===== src/rtl/module_divider_if.sv =====
// Request/result bundle between the register-file read/write ports and the divider.
// Latency: n/a (wiring only).
// Backpressure: none; requesters watch busy_o, the divider ignores start_i while busy.
interface module_divider_if;
  logic        start_i;
  logic        kill_i;
  logic [1:0]  op_i;
  logic [31:0] a_i;
  logic [31:0] b_i;
  logic [4:0]  rd_i;
  logic        busy_o;
  logic        done_o;
  logic        we_o;
  logic [4:0]  rd_o;
  logic [31:0] result_o;

  // Requester side: issues operations, consumes the write-port strobe.
  modport master (
    output start_i, kill_i, op_i, a_i, b_i, rd_i,
    input  busy_o, done_o, we_o, rd_o, result_o
  );

  // Divider side.
  modport slave (
    input  start_i, kill_i, op_i, a_i, b_i, rd_i,
    output busy_o, done_o, we_o, rd_o, result_o
  );
endinterface


===== src/rtl/module_divider.sv =====
// RV32M DIV/DIVU/REM/REMU unit, restoring division at one quotient bit per cycle.
// Latency: fixed 33 cycles from the start edge to the done/we pulse; one op per 34 cycles.
// Backpressure: start_i is only taken in IDLE; while busy_o=1 requests are dropped, not queued.
module module_divider (
  input logic              clk_i,
  input logic              rst_i,
  module_divider_if.slave  bus
);

  typedef enum logic [1:0] {
    IDLE = 2'd0,
    CALC = 2'd1,
    FIX  = 2'd2
  } state_t;

  // op_i encoding: bit 1 selects remainder, bit 0 selects unsigned.
  localparam logic [1:0] OP_DIV  = 2'b00;
  localparam logic [1:0] OP_DIVU = 2'b01;
  localparam logic [1:0] OP_REM  = 2'b10;
  localparam logic [1:0] OP_REMU = 2'b11;

  state_t      state;
  state_t      state_nxt;

  // Operation context captured at start.
  logic [1:0]  op_q;
  logic [4:0]  rd_q;
  logic        a_neg;       // dividend was negative (signed ops only)
  logic        b_neg;       // divisor was negative (signed ops only)
  logic        div_zero;    // divisor was zero

  // Division datapath. dvd shifts left each step; the freed LSB collects the
  // quotient bit, so after 32 steps dvd holds the quotient magnitude.
  logic [31:0] dvd;
  logic [31:0] dvs;
  logic [31:0] rem;
  logic [4:0]  cnt;

  logic        done;
  logic [4:0]  rd_out;
  logic [31:0] result;

  // Start-time operand conditioning.
  logic        is_signed_in;
  logic        a_neg_in;
  logic        b_neg_in;
  logic [31:0] a_mag;
  logic [31:0] b_mag;

  // One restoring step.
  logic [32:0] rem_sh;
  logic [32:0] diff;
  logic        take;
  logic [31:0] rem_step;

  // Final result selection.
  logic        is_rem;
  logic        is_signed_q;
  logic [31:0] quo_fix;
  logic [31:0] rem_fix;
  logic [31:0] res_sel;

  // Magnitudes for signed ops; 0x80000000 negates to itself, which is the
  // correct unsigned magnitude 2^31.
  always_comb begin
    is_signed_in = (bus.op_i == OP_DIV) || (bus.op_i == OP_REM);
    a_neg_in     = is_signed_in && bus.a_i[31];
    b_neg_in     = is_signed_in && bus.b_i[31];
    a_mag        = a_neg_in ? (~bus.a_i + 32'd1) : bus.a_i;
    b_mag        = b_neg_in ? (~bus.b_i + 32'd1) : bus.b_i;
  end

  // Shift in the next dividend bit and trial-subtract with a 33-bit compare.
  always_comb begin
    rem_sh   = {rem, dvd[31]};
    diff     = rem_sh - {1'b0, dvs};
    take     = ~diff[32];
    rem_step = take ? diff[31:0] : rem_sh[31:0];
  end

  // Sign correction and special cases. Overflow (-2^31 / -1) needs no special
  // handling: the magnitude quotient 2^31 negates to 0x80000000 and the
  // remainder is 0. A zero divisor leaves rem = |a|, so sign restore gives a_i
  // back for REM/REMU; only the DIV quotient needs forcing to all ones.
  always_comb begin
    is_rem      = op_q[1];
    is_signed_q = ~op_q[0];
    quo_fix     = (is_signed_q && (a_neg ^ b_neg)) ? (~dvd + 32'd1) : dvd;
    rem_fix     = (is_signed_q && a_neg) ? (~rem + 32'd1) : rem;
    res_sel     = quo_fix;
    if (is_rem) begin
      res_sel = rem_fix;
    end else if (div_zero) begin
      res_sel = 32'hFFFF_FFFF;
    end
  end

  // State register.
  always_ff @(posedge clk_i) begin
    if (rst_i) begin
      state <= IDLE;
    end else begin
      state <= state_nxt;
    end
  end

  // Next-state logic; kill aborts anything in flight and beats start in IDLE.
  always_comb begin
    state_nxt = state;
    case (state)
      IDLE: begin
        if (bus.start_i && !bus.kill_i) begin
          state_nxt = CALC;
        end
      end
      CALC: begin
        if (bus.kill_i) begin
          state_nxt = IDLE;
        end else if (cnt == 5'd31) begin
          state_nxt = FIX;
        end
      end
      FIX: begin
        state_nxt = IDLE;
      end
      default: begin
        state_nxt = IDLE;
      end
    endcase
  end

  // Operand capture, iteration and registered result/strobe.
  always_ff @(posedge clk_i) begin
    if (rst_i) begin
      op_q     <= OP_DIV;
      rd_q     <= 5'd0;
      a_neg    <= 1'b0;
      b_neg    <= 1'b0;
      div_zero <= 1'b0;
      dvd      <= 32'd0;
      dvs      <= 32'd0;
      rem      <= 32'd0;
      cnt      <= 5'd0;
      done     <= 1'b0;
      rd_out   <= 5'd0;
      result   <= 32'd0;
    end else begin
      done <= 1'b0;
      case (state)
        IDLE: begin
          if (bus.start_i && !bus.kill_i) begin
            op_q     <= bus.op_i;
            rd_q     <= bus.rd_i;
            a_neg    <= a_neg_in;
            b_neg    <= b_neg_in;
            div_zero <= (bus.b_i == 32'd0);
            dvd      <= a_mag;
            dvs      <= b_mag;
            rem      <= 32'd0;
            cnt      <= 5'd0;
          end
        end
        CALC: begin
          if (!bus.kill_i) begin
            rem <= rem_step;
            dvd <= {dvd[30:0], take};
            cnt <= cnt + 5'd1;
          end
        end
        FIX: begin
          // A kill here drops the result; previous result/rd stay visible.
          if (!bus.kill_i) begin
            result <= res_sel;
            rd_out <= rd_q;
            done   <= 1'b1;
          end
        end
        default: begin
          done <= 1'b0;
        end
      endcase
    end
  end

  assign bus.busy_o   = (state != IDLE);
  assign bus.done_o   = done;
  assign bus.we_o     = done;
  assign bus.rd_o     = rd_out;
  assign bus.result_o = result;

endmodule

===== src/flat_wrapper.sv =====
// flat-port wrapper written by rule: the top's interface ports become plain ports
module module_divider_flat 
  (clk_i, rst_i, bus_start_i, bus_kill_i, bus_op_i, bus_a_i, bus_b_i, bus_rd_i, bus_busy_o, bus_done_o, bus_we_o, bus_rd_o, bus_result_o);
  module_divider_if bus_i ();
  input logic clk_i;
  input logic rst_i;
  input wire logic [$bits(bus_i.start_i)-1:0] bus_start_i;
  input wire logic [$bits(bus_i.kill_i)-1:0] bus_kill_i;
  input wire logic [$bits(bus_i.op_i)-1:0] bus_op_i;
  input wire logic [$bits(bus_i.a_i)-1:0] bus_a_i;
  input wire logic [$bits(bus_i.b_i)-1:0] bus_b_i;
  input wire logic [$bits(bus_i.rd_i)-1:0] bus_rd_i;
  output wire logic [$bits(bus_i.busy_o)-1:0] bus_busy_o;
  output wire logic [$bits(bus_i.done_o)-1:0] bus_done_o;
  output wire logic [$bits(bus_i.we_o)-1:0] bus_we_o;
  output wire logic [$bits(bus_i.rd_o)-1:0] bus_rd_o;
  output wire logic [$bits(bus_i.result_o)-1:0] bus_result_o;
  assign bus_i.start_i = bus_start_i;
  assign bus_i.kill_i = bus_kill_i;
  assign bus_i.op_i = bus_op_i;
  assign bus_i.a_i = bus_a_i;
  assign bus_i.b_i = bus_b_i;
  assign bus_i.rd_i = bus_rd_i;
  assign bus_busy_o = bus_i.busy_o;
  assign bus_done_o = bus_i.done_o;
  assign bus_we_o = bus_i.we_o;
  assign bus_rd_o = bus_i.rd_o;
  assign bus_result_o = bus_i.result_o;
  module_divider u_core (.clk_i(clk_i), .rst_i(rst_i), .bus(bus_i));
endmodule

===== config.mk =====
export PLATFORM = ihp-sg13g2
export DESIGN_NAME = module_divider_flat
export DESIGN_NICKNAME = d
export VERILOG_FILES = /design/src/rtl/module_divider_if.sv /design/src/rtl/module_divider.sv /design/src/flat_wrapper.sv
export SDC_FILE = /design/constraint.sdc
export NUM_CORES = 1
export LEC_CHECK = 0
export BUFFER_PORTS_ARGS = -buffer_cell sg13g2_buf_2
export CAP_MARGIN = 10
export CORE_MARGIN = 24
export CORE_UTILIZATION = 62
export CTS_BUF_LIST = sg13g2_buf_8
export CTS_CLUSTER_DIAMETER = 80
export DETAILED_ROUTE_END_ITERATION = 10
export GPL_TIMING_DRIVEN = 0
export HOLD_SLACK_MARGIN = 0.03
export PLACE_DENSITY_LB_ADDON = 0.15
export SYNTH_ARGS = -nofsm -noshare
export SYNTH_HDL_FRONTEND = slang
export SYNTH_SLANG_ARGS = --single-unit

===== constraint.sdc =====
create_clock -name clk_i -period 2.69 [get_ports clk_i]
set_input_delay 0.1345 -clock clk_i [delete_from_list [all_inputs] [get_ports clk_i]]
set_output_delay 0.1345 -clock clk_i [all_outputs]
set_load 0.05 [all_outputs]

==> flow_summary.toml, run 1 <==
[route]
vias = 12430
first_pass_iters = 5
drt-total-wl_um = 55610
via_per_inst = 6.394
wl_per_cell_um = 28.60
highest_layer = "Metal5"
metal2_length_um = 26480
dr.first_iter.drc_count = 990
detailroute.wirelength.metal4_um = 6240
wl_metal3_um = 22870
antenna_left = 0
drc = 0

[sta]
max_freq_mhz = 377.4
setup_viol = 0
slew_viol_final = 0
fin_tns_setup_ps = 0
fin_skew_ps = 7.188
worst_pin_slew_ps = 348.8
min_period_over_period_pct = 98.49
fanout_violations = 1
worst_slack_ps = 40.50
finalCriticalPeriod_ps = 2650
relSlewSlack_pct = 86.09
rsz0062_at_grt = "yes"
hold_violations = 0

[die]
fp.dieArea_sq_um = 53210
core_region_area_sq_um = 32410
ios = 115
num_rows = 47
fp.dieW_um = 230.7
start_util_pct = 63.84
die_y_um = 230.7
taps = 0

[global_route]
grtUsageTotal_pct = 13.25
antenna_found_initial = 0
grt_pass1_wl_um = 82390
grt_start_max_net_pins = 17
grt_pass1_vias = 11750
gr-total-overflow = 0

[place]
placed_cell_area_sq_um = 23390
io_buffers = 111
dp_hpwl_um = 43630
pre_cts_slack_ps = -446.7
gp_congestion = 0.5415

[logic_synthesis]
ys.warnings.count = 1
synth_top_area_cell = "dfrbpq_1"
avgSynthCellArea_sq_um = 13.66
synth_area_leaders = "dfrbpq_1 (36%), xnor2_1 (8.4%), nor2_1 (6.8%)"
syn-instance-count = 1514
yosysSeqAreaShare_pct = 35.76
synth-main-ff-cell = "dfrbpq_1"
yosysTopAreaCellShare_pct = 35.76
synthDistinctLibCells = 33
netlist_area_sq_um = 20690
ys_ff_latch = 151

[setup_path]
slowest_stage = "or4_1"
critical_path.cell_chain = "buf_2 -> nand2b_1 -> nand3_1 -> nand3_1 -> nand4_1 -> a221oi_1 -> buf_4 -> a221oi_1 -> or4_1 -> a221oi_1 -> or3_2 -> buf_8 -> buf_16 -> buf_16 -> buf_16 -> nand3_1 -> xnor2_1 -> o21ai_1"
startpoint = "u_core.rem[1]"
critPathLaunchType = "register"
worst_ep_required_time_ps = 2860
critPathBufInv = 6
path_delay_family = "simple AND/OR/NAND/NOR gates"
critical_path_arrival_ps = 2820
r2r_slack_ps = 40
worstRegToRegCells = 18
worstReg2RegStart = "u_core.rem[1]"
slowest_delay_ps = 250
critPathKind = "reg -> reg"
crit_path_end_kind = "register"
endpoint = "u_core.rem[28]"
path_depth = 18
path_max_fanout = 8
rr_endpoint = "u_core.rem[28]"

[layout]
final_nets = 2012
fin_area_sq_um = 25190
antennaDiodeCount = 0
post-route-util_pct = 77.73
fillCellCount = 1462
area_growth_syn_to_layout_pct = 21.76
layout-drive-gt1-share_pct = 12.35

[pwr]
p_clk_share_pct = 34.9
p_leak_nw = 594.6
power_frac_seq_pct = 52.4
irDropWorstVdd_mv = 4.514
swShare_pct = 21.25
finalPower_w = 0.006077
powerDensity_nw_per_um2 = 241.2
comb_power_share_pct = 12.7
switchingPower_w = 0.001291
p_int_w = 0.004785

[status]
status = "finished with violations"
violations = "max-fanout violations"

[clock_network]
numClockSinks = 151
cts_tree = "built"
clkLatencyLatePin_ps = 310
cts-root-buf = "buf_8"
clockBufferDepth = 3
path_clk_slew_ps = 30
numCtsBuffers = 49
htreeDepth = 5

[run]
cap_viol_max_count = 0

[worst_hold_path]
hold_path_class = "in -> reg"
## synthesized netlist by cell type, types with 10 or more instances
| cell type | instances |
|---|---|
| xnor2_1 | 120 |
| nor2_1 | 193 |
| a21o_1 | 24 |
| xor2_1 | 73 |
| a21oi_1 | 124 |
| a221oi_1 | 70 |
| buf_1 | 110 |
| nand4_1 | 17 |
| buf_2 | 23 |
| and2_1 | 25 |
| o21ai_1 | 106 |
| nand2_1 | 133 |
| dfrbpq_1 | 151 |
| and4_1 | 11 |
| nand3_1 | 44 |
| nor3_1 | 73 |
| nor2b_1 | 33 |
| inv_1 | 63 |
| nand2b_1 | 46 |
| or2_1 | 10 |
| nor4_1 | 13 |
## how the worst min path moves through the flow
| stage | depth (start not counted) | to | startpoint | slack (ps) |
|---|---|---|---|---|
| final | 3 | u_core.dvs[0] | bus_b_i[0] | 60 |
| after floorplan | 2 | u_core.dvs[0] | bus_b_i[0] | 240 |
| after detailed placement | 2 | u_core.bus.rd_o[2] | u_core.rd_q[2] | 290 |
| after global placement | 2 | u_core.bus.rd_o[0] | u_core.rd_q[0] | 280 |
| after CTS | 3 | u_core.dvs[0] | bus_b_i[0] | 40 |
| after global routing | 3 | u_core.dvs[0] | bus_b_i[0] | 40 |
## power groups by stage
stage	logic [W]	clock network (W)	registers [W]
6_report	0.000769	0.00212	0.00319
3_5_place_dp	0.000719	0	0.00320
5_1_grt	0.000833	0.00221	0.00319
4_1_cts	0.000738	0.00210	0.00318
3_3_place_gp	0.000666	0	0.00320
2_1_floorplan	0.000498	0	0.00319
## layout make-up
cell class	count	area (sq um)	area share, %
plain buffers	135	1161	4.610
inverters	63	350.2	1.390
clock buffers	49	1156	4.588
tie cells	151	1096	4.351
repair buffers	231	2161	8.579
multi-input cells	1155	11810	46.89
clock inverters	9	48.99	0.1945
flip-flops and latches	151	7405	29.40
## worst min-delay path, cell delays in order
cell	delay, ps
buf_2	80
nand2_1	50
a21oi_1	60
## state kept, by name, summed over array words and instances, names as in the netlist
signal               count
u_core.b_neg             1
u_core.bus.result_o     32
u_core.bus.rd_o          5
u_core.dvs              32
u_core.dvd              32
u_core.rem              32
u_core.op_q              2
u_core.cnt               5
u_core.bus.done_o        1
u_core.rd_q              5
u_core.a_neg             1
u_core.state             2
u_core.div_zero          1
## timing repair
item / CTS / global route
pin swaps: 12 / 30
endpoints found under the hold margin: 7 / 0
gates resized for setup: 21 / 38
setup buffers: 10 / 19
setup endpoints to repair: 25 / 21
hold buffers: 7 / 0
## placed cells by master (no fill, tap or decap), types with 2 or more instances in the layout
cell             n
nor2_1         193
inv_2            4
nor2b_1         29
nand3b_1         7
dfrbpq_1       147
buf_1          201
nor3_1          72
nor2b_2          7
xnor2_1        120
tiehi          151
nand2b_1        41
buf_8           57
buf_4           10
nand2b_2         5
buf_2          136
nor4_2           8
and2_1          25
a22oi_1          6
xor2_1          73
or4_1            7
and4_1          11
a21oi_1        122
inv_1           68
nand3_1         44
o21ai_1        106
a21oi_2          2
nand2_1        132
nand4_1         17
nor4_1          12
buf_16           4
a21o_1          24
or2_1           10
dfrbpq_2         4
dlygate4sd3_1    7
and3_1           7
a221oi_1        70
## routing by layer
layer   vias up  track usage, %
Metal1     5954               -
Metal2     5705           33.28
Metal3      764           19.47
Metal4        7           1.924
Metal5        -               0
## cells by family after synthesis
family / synth area share [%]
flip-flops: 35.76
other: 0.03508
XOR/XNOR: 13.54
AND/OR/NAND/NOR: 26.32
buffers and inverters: 7.472
multiplexers: 0.08770
AO/OA/AOI/OAI: 16.79
## through the flow
step           hold slack (ps)  std cells
3_5_place_dp             286.5       1859
4_1_cts                  37.45       1932
5_1_grt                  35.82       1944
2_1_floorplan            240.3       1664
3_3_place_gp             279.6       1775
6_report                 55.56       1944
No activity file was read; power rests on OpenSTA's default activity.
==> run 2: changes to the inputs <==
- CELL_PAD_IN_SITES_DETAIL_PLACEMENT: default -> 1
- CELL_PAD_IN_SITES_GLOBAL_PLACEMENT: default -> 1
- CORE_UTILIZATION: 62 -> 48
- clock period: 2.69 -> 2.5 ns (I/O delays scaled with it)
==> flow_summary.toml, run 2 (synthesized netlist as in run 1, its figures left out) <==
[status]
status = "finished with violations"
violations = "max-fanout violations, negative setup slack"

[die]
num_rows = 54
core_region_area_sq_um = 42330
fp.dieArea_sq_um = 65330
fp.dieW_um = 255.6
die_y_um = 255.6
ios = 115
start_util_pct = 48.88
taps = 0

[sta]
holdWs_ps = 61.07
hold_violations = 0
finalCriticalPeriod_ps = 3013
min_period_over_period_pct = 120.5
max_freq_mhz = 331.9
slew_viol_final = 0
fin_tns_setup_ps = -12370
rsz0062_at_grt = "yes"
worst_slack_ps = -513.3
fin_skew_ps = 21.11
setup_viol = 33
worst_pin_slew_ps = 393.0
fanout_violations = 1
relSlewSlack_pct = 84.33

[global_route]
grt_start_max_net_pins = 17
grt_pass1_wl_um = 105000
antenna_found_initial = 0
grt_pass1_vias = 13470
gr-total-overflow = 0
grtUsageTotal_pct = 14.26

[layout]
antennaDiodeCount = 0
most-common-layout-cells = "buf_1 (321), nor2_1 (191), tiehi (151)"
area_growth_syn_to_layout_pct = 28.64
final_nets = 2150
layout-drive-gt1-share_pct = 14.17
layout_commonest_cell = "buf_1"

[pwr]
p_clk_share_pct = 34.6
powerDensity_nw_per_um2 = 253.3
power_frac_seq_pct = 50.9
swShare_pct = 22.83
p_int_w = 0.005202
switchingPower_w = 0.001539
comb_power_share_pct = 14.5
irDropWorstVdd_mv = 5.680
p_leak_nw = 880.0

[place]
dp_hpwl_um = 49510
gp_congestion = 0.5157
io_buffers = 111

[route]
drt-total-wl_um = 74950
first_pass_iters = 5
dr.first_iter.drc_count = 1322
via_per_inst = 6.719
wl_per_cell_um = 36.00
vias = 13990
antenna_left = 0
drc = 0

[clock_network]
htreeDepth = 5
clkLatencyLatePin_ps = 320
cts_tree = "built"
cts-root-buf = "buf_8"
clockBufferDepth = 3
numClockSinks = 151
path_clk_slew_ps = 30
numCtsBuffers = 49

[setup_path]
crit_path_end_kind = "register"
r2r_slack_ps = -510
path_max_fanout = 8
critPathKind = "reg -> reg"
slowest_stage = "or4_1"
critical_path_arrival_ps = 3190
slowest_delay_ps = 270
cp_common_cell = "buf_16"
critPathLaunchType = "register"
worst_ep_required_time_ps = 2680
critical_path.cell_chain = "buf_1 -> nor2b_1 -> nand2_1 -> nand4_1 -> buf_2 -> nand4_1 -> a22oi_1 -> a221oi_1 -> or4_1 -> a221oi_1 -> o21ai_1 -> buf_2 -> buf_8 -> buf_16 -> buf_16 -> buf_16 -> nand3_1 -> xnor2_1 -> o21ai_1"

[run]
cap_viol_max_count = 0

[worst_hold_path]
hold_path_class = "in -> reg"
## run 2: cell count changes in the layout (fill, tap and decap cells not counted), sizes merged
| cell | previous run | this run |
|---|---|---|
| buf | 408 | 546 |
## run 2: cell type report
class	count	area, sq um
multi-input combinational	1155	11940
fill	3054	15710
clock buffer	49	1156
buffer	125	1127
clock inverter	9	48.99
inverter	63	352.0
timing repair buffer	379	3460
tie	151	1096
sequential	151	7430
## run 2: worst max-delay path: cells and delay by family, from the launching register on
kind                      cells  cell delay, ps
AOI/OAI and AO/OA             5             940
and+or+nand+nor               6             890
buffers and inverters         7             730
DFF                           1             180
xor gates and xnor gates      1             140
## run 2: timing repair
| action | 4_1_cts | 5_1_grt |
|---|---|---|
| hold endpoints to repair | 8 | 0 |
| endpoints found under the setup margin | 33 | 42 |
| setup buffers | 160 | 50 |
| hold buffers | 7 | 0 |
| resized for setup | 83 | 48 |
| pin swaps | 48 | 79 |
## run 2: stage by stage
| stage | cells | setup WS (ps) | cell area, sq um | utilization (%) | power (W) |
|---|---|---|---|---|---|
| CTS | 2062 | -19.52 | 26130 | 61.74 | 0.006591 |
| finish | 2082 | -513.3 | 26610 | 62.87 | 0.006742 |
| floorplan | 1664 | 359.0 | 21780 | - | 0.003966 |
| detailed placement | 1859 | -686.9 | 23390 | 55.27 | 0.004249 |
| global route | 2082 | -604.6 | 26610 | 62.87 | 0.006936 |
| global placement | 1775 | -244.6 | 22780 | 53.83 | 0.004187 |
## run 2: power by group through the flow
stage	Clock, W	Combinational (W)	Sequential (W)
6_report	0.00233	0.000976	0.00343
5_1_grt	0.00245	0.00105	0.00344
4_1_cts	0.00229	0.000871	0.00343
3_5_place_dp	0	0.000801	0.00345
2_1_floorplan	0	0.000536	0.00343
3_3_place_gp	0	0.000743	0.00344
## run 2: final timing paths
kind                                      from  depth (start not counted)            endpoint
worst max-delay path            u_core.rem[15]                         19      u_core.rem[28]
worst min-delay path                bus_b_i[0]                          3       u_core.dvs[0]
worst max register to register  u_core.rem[15]                         19      u_core.rem[28]
worst min register to register  u_core.rd_q[3]                          2  u_core.bus.rd_o[3]
## run 2: per-layer routing
metal   track usage [%]  wire [um]  vias to the layer above
Metal5          0.01059        169                        -
Metal4            3.083       9636                       29
Metal3            19.58      28540                     1054
Metal2            36.55      36600                     6664
Metal1                -          -                     6241
==> run 3: changes to the inputs <==
- HOLD_SLACK_MARGIN: 0.03 -> 0.12
- MAX_ROUTING_LAYER: default -> Metal4
==> flow_summary.toml, run 3 (synthesized netlist as in run 1, its figures left out) <==
[sta]
min_period_over_period_pct = 118.9
fin_tns_setup_ps = -9554
worst_slack_ps = -472.2
finalCriticalPeriod_ps = 2972
worst_pin_slew_ps = 431.9
max_freq_mhz = 336.4
rsz0062_at_grt = "yes"
fanout_violations = 1
setup_viol = 32
hold_violations = 0
relSlewSlack_pct = 82.78
slew_viol_final = 0
fin_skew_ps = 12.40

[route]
drt-total-wl_um = 80420
dr.first_iter.drc_count = 1425
first_pass_iters = 7
drc = 0
vias = 14630
wl_per_cell_um = 37.74
via_per_inst = 6.865
antenna_left = 0

[die]
die_y_um = 255.6
num_rows = 54
fp.dieW_um = 255.6
start_util_pct = 48.88
fp.dieArea_sq_um = 65330
taps = 0
core_region_area_sq_um = 42330
ios = 115

[layout]
layout_commonest_cell = "buf_1"
final_nets = 2199
area_growth_syn_to_layout_pct = 31.88
most-common-layout-cells = "buf_1 (331), nor2_1 (191), tiehi (151)"
fin_area_sq_um = 27280
antennaDiodeCount = 0
fillCellCount = 3038
layout-drive-gt1-share_pct = 14.31

[global_route]
grt_start_max_net_pins = 17
antenna_found_initial = 0
grt_pass1_wl_um = 111600
grtUsageTotal_pct = 20.96
gr-total-overflow = 0
grt_pass1_vias = 13980

[place]
gp_congestion = 0.6380
dp_hpwl_um = 49510
io_buffers = 111
placed_cell_area_sq_um = 23390

[worst_hold_path]
hold_path_class = "in -> reg"
worstHoldPathCells = 5

[run]
cap_viol_max_count = 0

[setup_path]
critical_path_arrival_ps = 3100
path_delay_family = "compound AO/OA/AOI/OAI gates"
path_depth = 18
critical_path.cell_chain = "buf_8 -> nor2b_2 -> o21ai_1 -> buf_1 -> o21ai_1 -> buf_2 -> nand4_1 -> a22oi_1 -> buf_1 -> a221oi_1 -> or4_1 -> a221oi_1 -> or3_2 -> buf_8 -> buf_2 -> nand3_1 -> xor2_1 -> o21ai_1"
crit_path_end_kind = "register"
slowest_stage = "a221oi_1"
worstRegToRegCells = 18
path_max_fanout = 4
cp_common_cell = "o21ai_1"
worst_ep_required_time_ps = 2630
critPathKind = "reg -> reg"
critPathLaunchType = "register"
slowest_delay_ps = 250
critPathBufInv = 6

[clock_network]
clockBufferDepth = 3
cts_tree = "built"
path_clk_slew_ps = 30
htreeDepth = 5
clkLatencyLatePin_ps = 320
numCtsBuffers = 49
numClockSinks = 151
cts-root-buf = "buf_8"

[pwr]
finalPower_w = 0.006842
p_leak_nw = 838.0
irDropWorstVdd_mv = 3.874
powerDensity_nw_per_um2 = 250.8

[status]
status = "finished with violations"
violations = "max-fanout violations, negative setup slack"
[run 3: tightest hold or removal path, delay by kind of cell]
family	cells	cell delay, ps
AOI/OAI and AO/OA	2	100
xor gates and xnor gates	1	90
buffers and inverters	1	70
and+or+nand+nor	1	30
[run 3: power breakdown]
group / internal, W / switching, W
Combinational: 0.000410 / 0.000614
Clock: 0.00145 / 0.000932
Sequential: 0.00338 / 0.0000624
Total: 0.00523 / 0.00161
[run 3: worst paths after layout]
| path | to | slack [ps] | from |
|---|---|---|---|
| max | u_core.rem[8] | -470 | u_core.dvs[20] |
| min | u_core.dvd[15] | 130 | bus_a_i[15] |
| max reg2reg | u_core.rem[8] | -470 | u_core.dvs[20] |
| min reg2reg | u_core.bus.rd_o[3] | 300 | u_core.rd_q[3] |
[run 3: repair_timing]
item                                    in CTS  in global routing
pin swaps                                   48                 71
gates cloned                                 0                  0
endpoints found under the hold margin       48                  0
resized for setup                           83                 55
hold buffers                                47                  0
setup buffers                              160                 57
endpoints found under the setup margin      33                 45
[run 3: per-layer routing]
| layer | track usage [%] | wire length (um) | vias up |
|---|---|---|---|
| Metal1 | - | - | 6348 |
| Metal5 | - | 0 | - |
| Metal2 | 38.50 | 38890 | 7025 |
| Metal3 | 20.26 | 30170 | 1256 |
| Metal4 | 4.326 | 11350 | 0 |
[run 3: per-stage QoR]
stage	utilization, %	hold WS [ps]	cells	worst slack, ps
2_1_floorplan	-	230.8	1664	359.0
5_1_grt	64.46	121.8	2131	-641.4
3_3_place_gp	53.83	280.5	1775	-244.6
6_report	64.46	134.7	2131	-472.2
3_5_place_dp	55.27	290.1	1859	-686.9
4_1_cts	63.28	120.1	2102	-19.52
[run 3: cell type report]
class | instances | area, sq um | share of cell area [%]
buffer | 121 | 1080 | 3.957
inverter | 63 | 353.8 | 1.297
multi-input combinational | 1155 | 11960 | 43.84
sequential | 151 | 7441 | 27.27
timing repair buffer | 432 | 4148 | 15.20
clock buffer | 49 | 1156 | 4.236
clock inverter | 9 | 48.99 | 0.1796
tie | 151 | 1096 | 4.017
